<file path="config.mk">
export PLATFORM = ihp-sg13g2
export DESIGN_NAME = ern_channel_scheduler
export DESIGN_NICKNAME = d
export VERILOG_FILES = /design/src/rtl/ern_channel_scheduler_pkg.sv /design/src/rtl/ern_channel_scheduler_rr_arbiter.sv /design/src/rtl/ern_channel_scheduler.sv
export SDC_FILE = /design/constraint.sdc
export NUM_CORES = 1
export LEC_CHECK = 0
export ABC_AREA = 1
export BUFFER_PORTS_ARGS = -buffer_cell sg13g2_buf_2
export CORE_MARGIN = 20
export CORE_UTILIZATION = 52
export DETAILED_ROUTE_END_ITERATION = 12
export HOLD_SLACK_MARGIN = 0.1
export PLACE_DENSITY_LB_ADDON = 0.15
export SLEW_MARGIN = 20
export SYNTH_ARGS = -nofsm -noshare
export SYNTH_HDL_FRONTEND = slang
export SYNTH_SLANG_ARGS = --single-unit
</file>
<file path="constraint.sdc">
create_clock -name clk -period 1.62 [get_ports clk]
set_input_delay 0.162 -clock clk [delete_from_list [all_inputs] [get_ports clk]]
set_output_delay 0.162 -clock clk [all_outputs]
set_load 0.01 [all_outputs]
</file>
<file path="src/rtl/ern_channel_scheduler_pkg.sv">
// Shared types and constants for the ERN channel scheduler and its
// round-robin arbiter.
package ern_pkg;

   localparam int ERR_W = 16;
   localparam int CNT_W = 16;
   localparam logic [CNT_W-1:0] CNT_SAT = 16'hFFFF;

   typedef enum logic [1:0] {
      IDLE,
      ISSUE,
      WAIT,
      REPORT
   } state_t;

   function automatic logic [CNT_W-1:0] sat_inc(input logic [CNT_W-1:0] v);
      return (v == CNT_SAT) ? v : v + 1'b1;
   endfunction

endpackage

</file>
<file path="src/rtl/ern_channel_scheduler_rr_arbiter.sv">
// Combinational round-robin arbiter: picks the first eligible index
// searching upward from last_grant+1 with wrap-around.
module rr_arbiter #(
   parameter int N  = 4,
   parameter int CW = $clog2(N)
) (
   input  logic [N-1:0]  i_eligible,
   input  logic [CW-1:0] i_last_grant,
   output logic [CW-1:0] o_grant,
   output logic          o_any_grant
);

   // One extra bit so last_grant + k never overflows before the wrap.
   logic [CW:0] w_idx;

   always_comb begin
      o_grant     = '0;
      o_any_grant = 1'b0;
      w_idx       = '0;
      for (int k = 1; k <= N; k++) begin
         w_idx = {1'b0, i_last_grant} + (CW+1)'(k);
         if (w_idx >= (CW+1)'(N)) begin
            w_idx = w_idx - (CW+1)'(N);
         end
         if (!o_any_grant && i_eligible[w_idx[CW-1:0]]) begin
            o_any_grant = 1'b1;
            o_grant     = w_idx[CW-1:0];
         end
      end
   end

endmodule

</file>
<file path="src/rtl/ern_channel_scheduler.sv">
// Time-shares one ERN detector among N error channels, with a per-channel
// refractory mask after every ERN result.
//
// state  | meaning
// IDLE   | arbitrate; grant one eligible channel and latch its sample
// ISSUE  | strobe the latched sample into the detector
// WAIT   | count down detector latency, capture det_ern_pulse at terminal count
// REPORT | hold the tagged result until res_ready
module ern_channel_scheduler
   import ern_pkg::*;
#(
   parameter int N       = 4,
   parameter int DET_LAT = 1,
   parameter int REFRACT = 8,
   parameter int CW      = $clog2(N)
) (
   input  logic               clk,
   input  logic               rst_n,
   input  logic [N-1:0]       req_valid,
   input  logic [N*ERR_W-1:0] req_error,
   output logic [N-1:0]       req_ready,
   output logic [ERR_W-1:0]   det_error_raw,
   output logic               det_error_valid,
   input  logic               det_ern_pulse,
   output logic               res_valid,
   input  logic               res_ready,
   output logic [CW-1:0]      res_chan,
   output logic               res_ern,
   output logic [ERR_W-1:0]   res_error,
   output logic [N-1:0]       refract_active,
   output logic [CNT_W-1:0]   ern_count,
   output logic               busy
);

   localparam int RW = (REFRACT < 2) ? 1 : $clog2(REFRACT + 1);

   state_t           r_state;
   logic [CW-1:0]    r_last;
   logic [CW-1:0]    r_chan;
   logic [ERR_W-1:0] r_sample;
   logic [2:0]       r_wait;
   logic             r_det_valid;
   logic             r_res_valid;
   logic             r_res_ern;
   logic [CNT_W-1:0] r_ern_count;
   logic [RW-1:0]    r_refract [N];

   logic [N-1:0]     w_refract_active;
   logic [N-1:0]     w_eligible;
   logic [CW-1:0]    w_grant;
   logic             w_any_grant;
   logic             w_grant_now;
   logic             w_capture;
   logic             w_ern_hit;
   logic [ERR_W-1:0] w_sel_error;

   always_comb begin
      w_refract_active = '0;
      for (int i = 0; i < N; i++) begin
         w_refract_active[i] = (r_refract[i] != '0);
      end
   end

   assign w_eligible = req_valid & ~w_refract_active;

   rr_arbiter #(
      .N  (N),
      .CW (CW)
   ) u_arb (
      .i_eligible   (w_eligible),
      .i_last_grant (r_last),
      .o_grant      (w_grant),
      .o_any_grant  (w_any_grant)
   );

   // req_ready is combinational, so it is gated by reset to stay low there.
   assign w_grant_now = rst_n && (r_state == IDLE) && w_any_grant;
   assign w_capture   = (r_state == WAIT) && (r_wait == 3'd1);
   assign w_ern_hit   = w_capture && det_ern_pulse;

   always_comb begin
      req_ready = '0;
      if (w_grant_now) begin
         req_ready[w_grant] = 1'b1;
      end
   end

   always_comb begin
      w_sel_error = '0;
      for (int i = 0; i < N; i++) begin
         if (w_grant == CW'(i)) begin
            w_sel_error = req_error[i*ERR_W +: ERR_W];
         end
      end
   end

   always_ff @(posedge clk or negedge rst_n) begin
      if (!rst_n) begin
         r_state     <= IDLE;
         r_last      <= CW'(N - 1);
         r_chan      <= '0;
         r_sample    <= '0;
         r_wait      <= '0;
         r_det_valid <= 1'b0;
         r_res_valid <= 1'b0;
         r_res_ern   <= 1'b0;
         r_ern_count <= '0;
      end else begin
         r_det_valid <= 1'b0;
         case (r_state)
            IDLE: begin
               if (w_any_grant) begin
                  r_sample    <= w_sel_error;
                  r_chan      <= w_grant;
                  r_last      <= w_grant;
                  r_det_valid <= 1'b1;
                  r_state     <= ISSUE;
               end
            end
            ISSUE: begin
               r_wait  <= 3'(DET_LAT);
               r_state <= WAIT;
            end
            WAIT: begin
               if (w_capture) begin
                  r_res_ern   <= det_ern_pulse;
                  r_res_valid <= 1'b1;
                  if (det_ern_pulse) begin
                     r_ern_count <= sat_inc(r_ern_count);
                  end
                  r_state <= REPORT;
               end else begin
                  r_wait <= r_wait - 3'd1;
               end
            end
            REPORT: begin
               if (res_ready) begin
                  r_res_valid <= 1'b0;
                  r_state     <= IDLE;
               end
            end
            default: r_state <= IDLE;
         endcase
      end
   end

   // A fresh ERN load takes priority over the ongoing decrement.
   always_ff @(posedge clk or negedge rst_n) begin
      if (!rst_n) begin
         for (int i = 0; i < N; i++) begin
            r_refract[i] <= '0;
         end
      end else begin
         for (int i = 0; i < N; i++) begin
            if (w_ern_hit && (r_chan == CW'(i))) begin
               r_refract[i] <= RW'(REFRACT);
            end else if (r_refract[i] != '0) begin
               r_refract[i] <= r_refract[i] - RW'(1);
            end
         end
      end
   end

   assign det_error_raw   = r_sample;
   assign det_error_valid = r_det_valid;
   assign res_valid       = r_res_valid;
   assign res_chan        = r_chan;
   assign res_ern         = r_res_ern;
   assign res_error       = r_sample;
   assign refract_active  = w_refract_active;
   assign ern_count       = r_ern_count;
   assign busy            = (r_state != IDLE);

endmodule

</file>
# == Word level (Yosys, flattened, before mapping) ==
# Cells that the tools add are included.
# Widths: inputs -> output; s select.
# word_totals
register_bits,60
in_bits,72
output_inout_bits,62
# classes
add_sub_neg,14
magnitude_cmp,10
eq_ne,15
mux,46
n_bitwise,3
reduce_logical,35
# ops
cell,count
$mux 16,4
$mux 4,9
$mux 2,11
$add 16x1->16 const B,1
$eq 16x16->1 const B,1
$reduce_bool 4->1,4
$sub 4x1->4 const B,4
$lt 2x3->1 const B,5
$reduce_bool 2->1,7
$mux 1,13
$eq 2x2->1 const B,6
$ge 3x3->1 const B,4
$logic_and 1x1->1,12
$bmux 1 s2,4
$ne 2x2->1 const B,4
$pmux 2 s4,1
$sub 2x1->2 const B,4
$add 2x2->3 const B,2
$eq 2x1->1 const B,3
$logic_not 2->1,3
$pmux 3 s2,1
$reduce_and 2->1,3
$reduce_and 3->1,2
$and 4x4->4,1
12 further kinds,14

# == Logic depth before layout (Yosys ltp) ==
# Gate-level depths: netlist (run 1).
# logic_depth
depth_word,20
mapped_depth,17
mapped_depth_nobuf,15

# == Modules after synthesis ==
# Synthesis (run 1) repeated with hierarchy kept, for this count alone.
# unflattened
hier_cells,428
hier_area_um2,6270.3
# modules_own_cells
mod,instances,cells_per_inst,area_each_um2
ern_channel_scheduler,1,380,5800.4
rr_arbiter,1,48,469.9

# == Worst setup path after synthesis (run 1) ==
# No wires, ideal clock.
# synth_timing
path_kind,register to register
start,register r_ern_count[0] (netlist: ern_count[0])
end,register r_ern_count[1] (netlist: ern_count[1])
setup_ns,0.127
arrival_ns,1.362
required_ns,1.493
path_slack_ns,0.130
stages_incl_launch_ff,16
synth_period_minus_slack_ns,1.490
path_cell_list,dfrbpq_1 > nand3_1 > nor2b_2 > nand3_1 > nor2b_2 > nand3_1 > nor2b_2 > nand2_2 > nor2b_2 > nand2_2 > nor2b_2 > nand2_2 > nand2_2 > buf_8 > nand2_1 > o21ai_1
# synth_via
elab_chain_cells,3
word_cells_on_any_way,4
classes_between,add/sub (1); eq/ne (1); bitwise (1); reduce/logical (1)
# synth_lines
item,line,source
start: declaration,ern_channel_scheduler.sv:45,logic [CNT_W-1:0] r_ern_count;
start signal: assignment,ern_channel_scheduler.sv:129,r_ern_count <= sat_inc(r_ern_count);
"parallel branches: the longest is 3 deep, another holds $add 16x1->16",n/a,
# Parallel ways; which one is timed is not known.
# A chain may end at the register's enable or synchronous reset.

# == Worst setup path in the final report (run 1) ==
# layout_timing
start,register r_refract[8] (netlist bit)
end,output req_ready[0]
# layout_via
elab_chain_cells,20
word_cells_on_any_way,32
classes_between,order compare (2); mux (19); bitwise (2); reduce/logical (9)
# layout_lines
item,line,source
start: declaration,ern_channel_scheduler.sv:46,logic [RW-1:0] r_refract [N];
start signal: indexed assignment,ern_channel_scheduler.sv:156,r_refract[i] <= RW'(REFRACT);
start signal: indexed assignment,ern_channel_scheduler.sv:158,r_refract[i] <= r_refract[i] - RW'(1);
$reduce_bool 4->1 *,ern_channel_scheduler.sv:60,w_refract_active[i] = (r_refract[i] != '0);
$not 4->4 *,ern_channel_scheduler.sv:64,assign w_eligible = req_valid & ~w_refract_active;
$and 4x4->4 *,ern_channel_scheduler.sv:64,
$bmux 1 s2,ern_channel_scheduler_rr_arbiter.sv:25,if (!o_any_grant && i_eligible[w_idx[CW-1:0]]) begin
$mux 1 (not written as such),ern_channel_scheduler_rr_arbiter.sv:25,
$mux 1,ern_channel_scheduler_rr_arbiter.sv:25,
$logic_not 1->1,ern_channel_scheduler_rr_arbiter.sv:25,
$logic_and 1x1->1,ern_channel_scheduler_rr_arbiter.sv:25,
[4 not listed],n/a,
$logic_not 1->1,ern_channel_scheduler_rr_arbiter.sv:25,
$logic_and 1x1->1,ern_channel_scheduler_rr_arbiter.sv:25,
$mux 2,ern_channel_scheduler_rr_arbiter.sv:25,
$lt 2x3->1 (not written as such) or $ge 2x1->1 (tied branches),ern_channel_scheduler.sv:84,req_ready[w_grant] = 1'b1;
$logic_and 1x1->1 (not written as such),ern_channel_scheduler.sv:84,
$mux 1 (not written as such),ern_channel_scheduler.sv:84,
$demux 1 s2,ern_channel_scheduler.sv:84,
$mux 4 *,ern_channel_scheduler.sv:83,if (w_grant_now) begin
end: declaration,ern_channel_scheduler.sv:21,"output logic [N-1:0] req_ready,"
# Every way passes the cells marked *; elsewhere a longest branch is shown, timed or not. The select of a mux whose other input is x is not followed.

==> results of run 1 <==
layer usage:
| layer | share of wire [%] | up-vias | global-route usage (%) |
|---|---|---|---|
| Metal5 | 0.035 | - | 0 |
| Metal4 | 3.5 | 2 | 0 |
| Metal3 | 45 | 119 | 16.1 |
| Metal2 | 52 | 1795 | 23.9 |
| Metal1 | - | 2032 | - |
sequential cells by signal (all words and copies together), names as in the netlist:
name             cells
det_error_raw       16
det_error_valid      1
ern_count           16
r_last               2
r_refract           16
r_state              2
r_wait               3
res_chan             2
res_ern              1
res_valid            1
cell usage after synthesis, drive strengths merged, types with 7 or more instances:
cell	n	area share, %
nor2b	26	4.0
nor2	56	7.0
buf	32	4.9
xnor2	7	1.6
a21oi	24	3.5
dfrbpq	60	47
inv	38	3.4
nand2	85	10
nor3	24	3.6
nand3	63	9.1
o21ai	13	1.9
a21o	8	1.6
tightest hold or removal path, stage by stage:
cell and delay (ns):
buf_2 0.05, nand2_1 0.05, nand3_1 0.04, nor2b_1 0.04
nor2_1 0.04
placed cells by master (no fill, tap or decap):
cell	Yosys	layout
a21oi_2	1	2
nand3_1	63	63
nand4_1	5	5
xnor2_1	7	7
inv_2	3	3
nor2b_2	5	9
a21oi_1	23	22
dfrbpq_1	60	55
nand3b_1	1	1
dlygate4sd3_1	0	2
nand2_1	78	54
nand2_2	7	31
buf_4	2	5
buf_16	0	1
buf_1	21	108
nor3_1	23	14
xor2_1	5	5
nor2_2	9	16
nor2b_1	21	17
dfrbpq_2	0	5
o21ai_1	13	13
inv_4	0	1
nor2_1	47	40
inv_1	35	38
nand2b_1	3	3
a21o_1	8	8
buf_2	6	149
buf_8	3	30
nor3_2	1	10
layout make-up:
class,count,share of cell area (%)
clock inverters,4,0.236
repair buffers,278,28.2
multi-input cells,320,33.0
inverters,38,2.36
clock buffers,17,4.25
flip-flops and latches,60,32.0
through the flow:
step | hold WS (ns) | TNS (ns)
after floorplan | 0.259 | 0
after global placement | 0.271 | 0
after detailed placement | 0.277 | -0.472
after CTS | 0.106 | -0.775
after global routing | 0.105 | -6.63
final | 0.118 | -2.35
worst min path at each step:
stage          slack, ns                            end                     start
6_report            0.12   det_error_raw[5]$_DFFE_PN0P_             req_error[21]
4_1_cts             0.11   det_error_raw[1]$_DFFE_PN0P_             req_error[17]
5_1_grt             0.11  det_error_raw[10]$_DFFE_PN0P_             req_error[58]
2_1_floorplan       0.26   det_error_raw[0]$_DFFE_PN0P_                     rst_n
3_5_place_dp        0.28       r_refract[8]$_DFFE_PN0P_  r_refract[8]$_DFFE_PN0P_
3_3_place_gp        0.27       r_refract[4]$_DFFE_PN0P_  r_refract[4]$_DFFE_PN0P_
repair_timing:
item                                   CTS  global route
hold buffers                             2             0
endpoints found under the hold margin    6             0
pin swaps                               19            28
resized for setup                       42            59
setup endpoints to repair               17            41
setup buffers                           57            45
cells by family after synthesis:
group                     after synthesis  synth area share, %
AOI/OAI and AO/OA                      45                 7.03
xor gates and xnor gates               12                 2.76
buffers and inverters                  70                 8.23
DFF                                    60                 46.6
and+or+nand+nor                       263                 35.3
==> flow_metrics.tcl, run 1 <==
set metrics [dict create \
    status "finished, violations left" \
    violations "fanout limit, setup timing" \
    clock_latency_ns 0.33 \
    syn_inst 450 \
    clock_path_buffers 2 \
    placed_area_um2 7630 \
    clock.fmax_ghz 0.533 \
    start_util_pct 54.2 \
    synth_flop_cell "dfrbpq_1" \
    yosysSeqAreaShare_pct 46.6 \
    clkTransAtPathRegs_ns 0.03 \
    worstPathMaxFanout 4 \
    fin_util_pct 79.3 \
    syn_nets 522 \
    maxCapViolCount 0 \
    hpwl_um 12000 \
    via_per_inst 5.51 \
    rsz0062_at_grt "yes" \
    antenna_found_initial 0 \
    crit_buf_inv 3 \
    drtIter0Drc 235 \
    timing.final.ws_setup_ns -0.256 \
    area_growth_pct 46.4 \
    fin_skew_ns 0.00645 \
    period_share_pct 116 \
    core_um2 11600 \
    setup_viol 28 \
    nNetsFinal 787 \
    slowest_stage "dfrbpq_2" \
    dp.cells 603 \
    ys_ff_latch 60 \
    die_w_um 150 \
    worstPathRequired_ns 1.46 \
    layout.cells.non_filler 717 \
    n_tap_cell 0 \
    startpoint_type "flop" \
    diodes 0 \
    cts-root-buf "buf_4" \
    syn_area_per_cell_um2 14.0 \
    worstHoldPathType "in2reg" \
    startpoint "r_refract[8]$_DFFE_PN0P_" \
    grt_pass1_wl_um 24600 \
    cts_tree "built" \
    rows 28 \
    first_pass_iters 4 \
    reg2reg_slack_ns -0.18 \
    ant_nets 0 \
    grtUsageTotal_pct 9.80 \
    port_buffers 133 \
    worstPathCellList "nor2_2 > buf_1 > nand2_2 > nor2_2 > nand3_1 > nand3_1 > nand2_2 > nand3_1 > nand2_1 > nor2b_2 > buf_8 > nand2_2 > nor3_2 > buf_2" \
    metal4WireLength_um 601 \
    drv_fanout 1 \
    grt_pass1_vias 3925 \
    end_kind "primary output" \
    grt_max_degree 17 \
    r2r-end "r_refract[9]$_DFFE_PN0P_" \
    cts_max_level 4 \
    worst_slew_pin_slew_ns 0.279 \
    wl_metal3_um 7630 \
    fp.dieArea_um2 22500 \
    yosys_warnings 1 \
    slew_viol_final 0 \
    slew_headroom_pct 88.9 \
    multi_input_area_um2 3040 \
    clock-sinks 60 \
    crit_type "reg2out" \
    cp_slowest_stage_delay_ns 0.19 \
    final.min_clock_period_ns 1.88 \
    worstSetupEndpoint "req_ready[0]" \
    fillCellCount 486 \
    holdPathStages 5 \
    wl_per_cell_um 23.9 \
    worstRegToRegCells 23 \
    io-pin-count 134 \
    metal2Wirelength_um 8900 \
    regArea_um2 2950 \
    gp_congestion 0.632 \
    cts_buffers 17 \
    post-route-drc-count 0 \
    yosysUniqueCellTypes 25 \
    netlist_area_um2 6300 \
    overflow 0 \
    drive_gt1_share_pct 36.5 \
    fin_area_um2 9220 \
    cp_top_family "simple AND/OR/NAND/NOR gates" \
    dr_total_vias 3948 \
    cp.arrival_ns 1.71 \
    worst-path-stages 14 \
    finalHoldViolCount 0 \
    dieHeight_um 150 \
    r2r_start "r_refract[8]$_DFFE_PN0P_" \
    dp_slack_ns -0.0560 \
    wirelength_um 17100 \
]
Power of run 1 is left out: the tool's default activity adds up to more than one toggle a clock period on the data nets, which glitch-free logic cannot reach.
==> run 2: changes to the inputs <==
--- a/config.mk
+++ b/config.mk
@@ -6,10 +6,10 @@
 export NUM_CORES = 1
 export LEC_CHECK = 0
 export ABC_AREA = 1
-export BUFFER_PORTS_ARGS = -buffer_cell sg13g2_buf_2
 export CORE_MARGIN = 20
-export CORE_UTILIZATION = 52
+export CORE_UTILIZATION = 55
 export DETAILED_ROUTE_END_ITERATION = 12
+export DONT_BUFFER_PORTS = 1
 export HOLD_SLACK_MARGIN = 0.1
 export PLACE_DENSITY_LB_ADDON = 0.15
 export SLEW_MARGIN = 20
==> run 2 against run 1 <==
Effect of this change: the flow still finishes with violations (fanout limit, setup timing); non-clock buffer count decreased by 63; clock skew fell by 0.00077 ns; wire length grew 17%; hold slack gained 0.032 ns; global-route usage rose by 1.3 points; cell count decreased by 8.8%; flip-flop and latch count stayed put; via count grew 6.5%; design area down 0.22%; largest cell class unchanged.
==> flow_metrics.tcl, run 2 (synthesis results as in run 1) <==
set metrics [dict create \
    via_per_inst 6.43 \
    crit_buf_inv 3 \
    end_kind "primary output" \
    worstHoldPathType "in2reg" \
    core_um2 10900 \
    final.min_clock_period_ns 1.89 \
    clock-sinks 60 \
    finalHoldViolCount 0 \
    grt.busiest_layer "Metal2" \
    dr_total_vias 4206 \
    diodes 0 \
    cp_top_family "simple AND/OR/NAND/NOR gates" \
    drv_fanout 1 \
    crit_type "reg2out" \
    dieHeight_um 147 \
    hpwl_um 10100 \
    cts_max_level 4 \
    antenna_found_initial 0 \
    status "finished, violations left" \
    cts-root-buf "buf_4" \
    violations "fanout limit, setup timing" \
    grt_pass1_vias 3835 \
    io-pin-count 134 \
    grt_pass1_wl_um 26600 \
    cp_slowest_stage_delay_ns 0.20 \
    wl_per_cell_um 30.6 \
    clock_path_buffers 2 \
    wirelength_um 20000 \
    slowest_stage "dfrbpq_1" \
    cp.arrival_ns 1.73 \
    rsz0062_at_grt "yes" \
    startpoint_type "flop" \
    use_metal3_pct 17.4 \
    start_util_pct 57.9 \
    use_metal2_pct 27.0 \
    fin_skew_ns 0.00568 \
    timing.final.ws_setup_ns -0.268 \
    worstPathRequired_ns 1.46 \
    worstPathMaxFanout 4 \
    grt_max_degree 61 \
    rows 27 \
    nNetsFinal 724 \
    maxCapViolCount 0 \
    ant_nets 0 \
    fp.dieArea_um2 21600 \
    n_tap_cell 0 \
    setup_viol 34 \
    first_pass_iters 4 \
    drtIter0Drc 455 \
    slew_headroom_pct 90.5 \
    cts_tree "built" \
    gr-usage-metal4_pct 1.43 \
    worst_slew_pin_slew_ns 0.238 \
    gp_congestion 0.633 \
    die_w_um 147 \
    slew_viol_final 0 \
    overflow 0 \
    clock.fmax_ghz 0.530 \
    final_cell_mix "buf_1 (114), nand3_1 (63), dlygate4sd3_1 (61), dfrbpq_1 (56), nand2_1 (47)" \
    port_buffers 0 \
    area_growth_pct 46.0 \
    post-route-drc-count 0 \
    whs_ns 0.151 \
    layout_commonest_cell "buf_1" \
    clock_latency_ns 0.33 \
    period_share_pct 117 \
    reg2reg_slack_ns -0.26 \
    setup_tns_ns -4.26 \
    clkTransAtPathRegs_ns 0.03 \
    worstPathCellList "nor2_1 > nand4_1 > nand2_1 > nand2_2 > nand2b_1 > nand2_2 > nand2_2 > nand3_1 > nand2_2 > buf_2 > buf_8 > nand2_2 > nor3_2 > buf_2" \
    drive_gt1_share_pct 23.2 \
    crit_path_frequent_cell "nand2_2" \
    grtUsageTotal_pct 11.1 \
    cts_buffers 17 \
]
==> run 2: changes by cell type in the layout (fill, tap and decap cells not counted), sizes merged <==
| cell | delta |
|---|---|
| buf | -122 |
| dlygate4sd3 | +59 |
==> run 2: final timing paths <==
check	start	endpoint	cells past startpoint
worst max-delay path	r_refract[5]$_DFFE_PN0P_	req_ready[2]	14
worst min-delay path	req_error[2]	det_error_raw[2]$_DFFE_PN0P_	4
worst max register to register	r_refract[5]$_DFFE_PN0P_	det_error_raw[8]$_DFFE_PN0P_	17
worst min register to register	r_refract[8]$_DFFE_PN0P_	r_refract[8]$_DFFE_PN0P_	1
max in group asynchronous	rst_n	det_error_valid$_DFF_PN0_	5
min in group asynchronous	rst_n	r_last[1]$_DFFE_PN1P_	3
==> run 2: metal layers <==
metal,wire [µm],part of all wire [%]
Metal2,9440,47
Metal3,8540,43
Metal4,1960,9.8
Metal5,105,0.52
==> run 2: layout make-up <==
cell class | instances | area, µm²
Multi-Input combinational cell | 320 | 3130
Sequential cell | 60 | 2950
Timing Repair Buffer | 215 | 2490
Fill cell | 339 | 1670
Clock buffer | 17 | 392
Inverter | 38 | 221
Clock inverter | 4 | 21.8
==> run 2: what timing repair did <==
| action | CTS | global route |
|---|---|---|
| gates resized for setup | 38 | 89 |
| hold buffers | 59 | 2 |
| pin swaps | 13 | 38 |
| setup buffers | 67 | 51 |
| endpoints found under the setup margin | 19 | 43 |
| hold endpoints to repair | 78 | 2 |
==> run 2: through the flow <==
| stage | worst slack (ns) | std cells | instance area, µm² | utilization (%) |
|---|---|---|---|---|
| detailed placement | -0.0480 | 468 | 6390 | 58.8 |
| floorplan | 0.130 | 450 | 6300 | - |
| CTS | -0.170 | 612 | 8400 | 77.2 |
| global placement | -0.0293 | 468 | 6390 | 58.8 |
| finish | -0.268 | 654 | 9200 | 84.6 |
| global route | -0.398 | 654 | 9200 | 84.6 |
==> run 2: worst reg2reg max path: cells and delay by family (launching register included) <==
family / cells / stage delay, ns
and+or+nand+nor: 11 / 1.02
buffers and inverters: 5 / 0.41
DFF: 1 / 0.20
AOI/OAI and AO/OA: 1 / 0.11
Power of run 2 is left out for the same reason.
==> run 3: changes to the inputs <==
--- a/config.mk
+++ b/config.mk
@@ -8,6 +8,7 @@
 export ABC_AREA = 1
 export CORE_MARGIN = 20
 export CORE_UTILIZATION = 55
+export CTS_BUF_LIST = sg13g2_buf_8
 export DETAILED_ROUTE_END_ITERATION = 12
 export DONT_BUFFER_PORTS = 1
 export HOLD_SLACK_MARGIN = 0.1
==> run 3 against run 2 <==
Effect of this change: the flow still finishes with violations (fanout limit, setup timing); die area did not move; clock-buffer cell count did not move; design area fell by 14%; register-to-register slack improved by 0.12 ns; cell count fell by 12%; critical path type is now reg2reg.
==> flow_metrics.tcl, run 3 (synthesis results as in run 1) <==
set metrics [dict create \
    grt_max_degree 42 \
    wirelength_um 15200 \
    worstHoldPathType "in2async" \
    overflow 0 \
    worstPathCellList "nand3_1 > buf_1 > buf_1 > buf_1 > buf_1 > buf_1 > buf_1 > buf_1 > buf_1 > buf_1 > buf_1 > buf_1 > buf_1 > buf_1 > buf_1 > buf_1 > buf_1 > nor2_2 > xor2_1" \
    finalHoldViolCount 0 \
    startpoint_type "flop" \
    layout.cells.non_filler 577 \
    crit_type "reg2reg" \
    slew_viol_final 0 \
    final_cell_mix "buf_1 (102), nand2_1 (66), nand3_1 (63), dfrbpq_1 (56), nor2_1 (44)" \
    clkTransAtPathRegs_ns 0.03 \
    n_tap_cell 0 \
    wl_metal3_um 7250 \
    fin_skew_ns 0.00612 \
    dieHeight_um 147 \
    cts_tree "built" \
    end_kind "flop" \
    setup_viol 19 \
    die_w_um 147 \
    cp_top_family "buffers and inverters" \
    clock-sinks 60 \
    core_um2 10900 \
    metal2Wirelength_um 7280 \
    crit_path_frequent_cell "buf_1" \
    wl_per_cell_um 26.3 \
    maxCapViolCount 0 \
    slowest_stage "dfrbpq_1" \
    start_util_pct 57.9 \
    gp_congestion 0.633 \
    grtUsageTotal_pct 9.15 \
    drive_gt1_share_pct 19.8 \
    nNetsFinal 647 \
    grt_pass1_vias 3353 \
    rows 27 \
    hpwl_um 10100 \
    slew_headroom_pct 90.1 \
    io-pin-count 134 \
    ant_nets 0 \
    grt_pass1_wl_um 21700 \
    fp.dieArea_um2 21600 \
    drtIter0Drc 254 \
    rsz0062_at_grt "yes" \
    period_share_pct 109 \
    clock.fmax_ghz 0.569 \
    cp.arrival_ns 1.85 \
    post-route-drc-count 0 \
    diodes 0 \
    cts-root-buf "buf_8" \
    metal4WireLength_um 663 \
    first_pass_iters 4 \
    whs_ns 0.0542 \
    violations "fanout limit, setup timing" \
    dr_total_vias 3411 \
    timing.final.ws_setup_ns -0.138 \
    clock_latency_ns 0.22 \
    cts_buffers 17 \
    layout_commonest_cell "buf_1" \
    worst_slew_pin_slew_ns 0.249 \
    via_per_inst 5.91 \
    clock_path_buffers 2 \
    port_buffers 0 \
    area_growth_pct 25.7 \
    worstPathMaxFanout 2 \
    cts_max_level 4 \
    cp_slowest_stage_delay_ns 0.19 \
    dp.cells 468 \
    final.min_clock_period_ns 1.76 \
    antenna_found_initial 0 \
    drv_fanout 1 \
    worstPathRequired_ns 1.71 \
    crit_buf_inv 16 \
    status "finished, violations left" \
]
[run 3: cell types whose count changed in the layout (fill, tap and decap cells not counted), sizes merged]
cell / delta
dlygate4sd3: -59
buf: -18
[run 3: cell type report]
cell class	instances	area (µm²)
Multi-Input combinational cell	320	3010
Fill cell	487	2950
Timing Repair Buffer	138	1330
Clock buffer	17	401
Inverter	38	218
Sequential cell	60	2950
Clock inverter	4	21.8
[run 3: worst paths after layout]
kind / startpoint / end / slack, ns / cells past startpoint
max: ern_count[1]$_DFFE_PN0P_ / ern_count[3]$_DFFE_PN0P_ / -0.14 / 19
min: rst_n / r_refract[4]$_DFFE_PN0P_ / 0.05 / 0
min in group clk: req_error[20] / det_error_raw[4]$_DFFE_PN0P_ / 0.15 / 4
min reg2reg: r_refract[8]$_DFFE_PN0P_ / r_refract[8]$_DFFE_PN0P_ / 0.28 / 1
max reg2reg: ern_count[1]$_DFFE_PN0P_ / ern_count[3]$_DFFE_PN0P_ / -0.14 / 19
max in group asynchronous: rst_n / det_error_raw[5]$_DFFE_PN0P_ / 0.36 / 4
[run 3: what timing repair did]
item / in CTS / in global routing
setup endpoints to repair: 19 / 48
gates cloned: 0 / 0
pin swaps: 13 / 13
hold endpoints to repair: 23 / 0
setup buffers: 63 / 23
resized for setup: 29 / 52
hold buffers: 2 / 0
[run 3: through the flow]
stage	cell area, µm²	setup WS, ns	utilization (%)	TNS [ns]
detailed placement	6390	-0.0480	58.8	-0.474
finish	7920	-0.138	72.8	-0.729
global route	7920	-0.239	72.8	-5.67
global placement	6390	-0.0293	58.8	-0.130
CTS	7430	-0.0624	68.3	-0.0904
floorplan	6300	0.130	-	0
[run 3: metal layers]
layer	part of all wire (%)	global-route usage (%)
Metal2	48	21.0
Metal3	48	15.7
Metal4	4.4	0.556
Metal5	0	0
Power of run 3 is left out for the same reason.
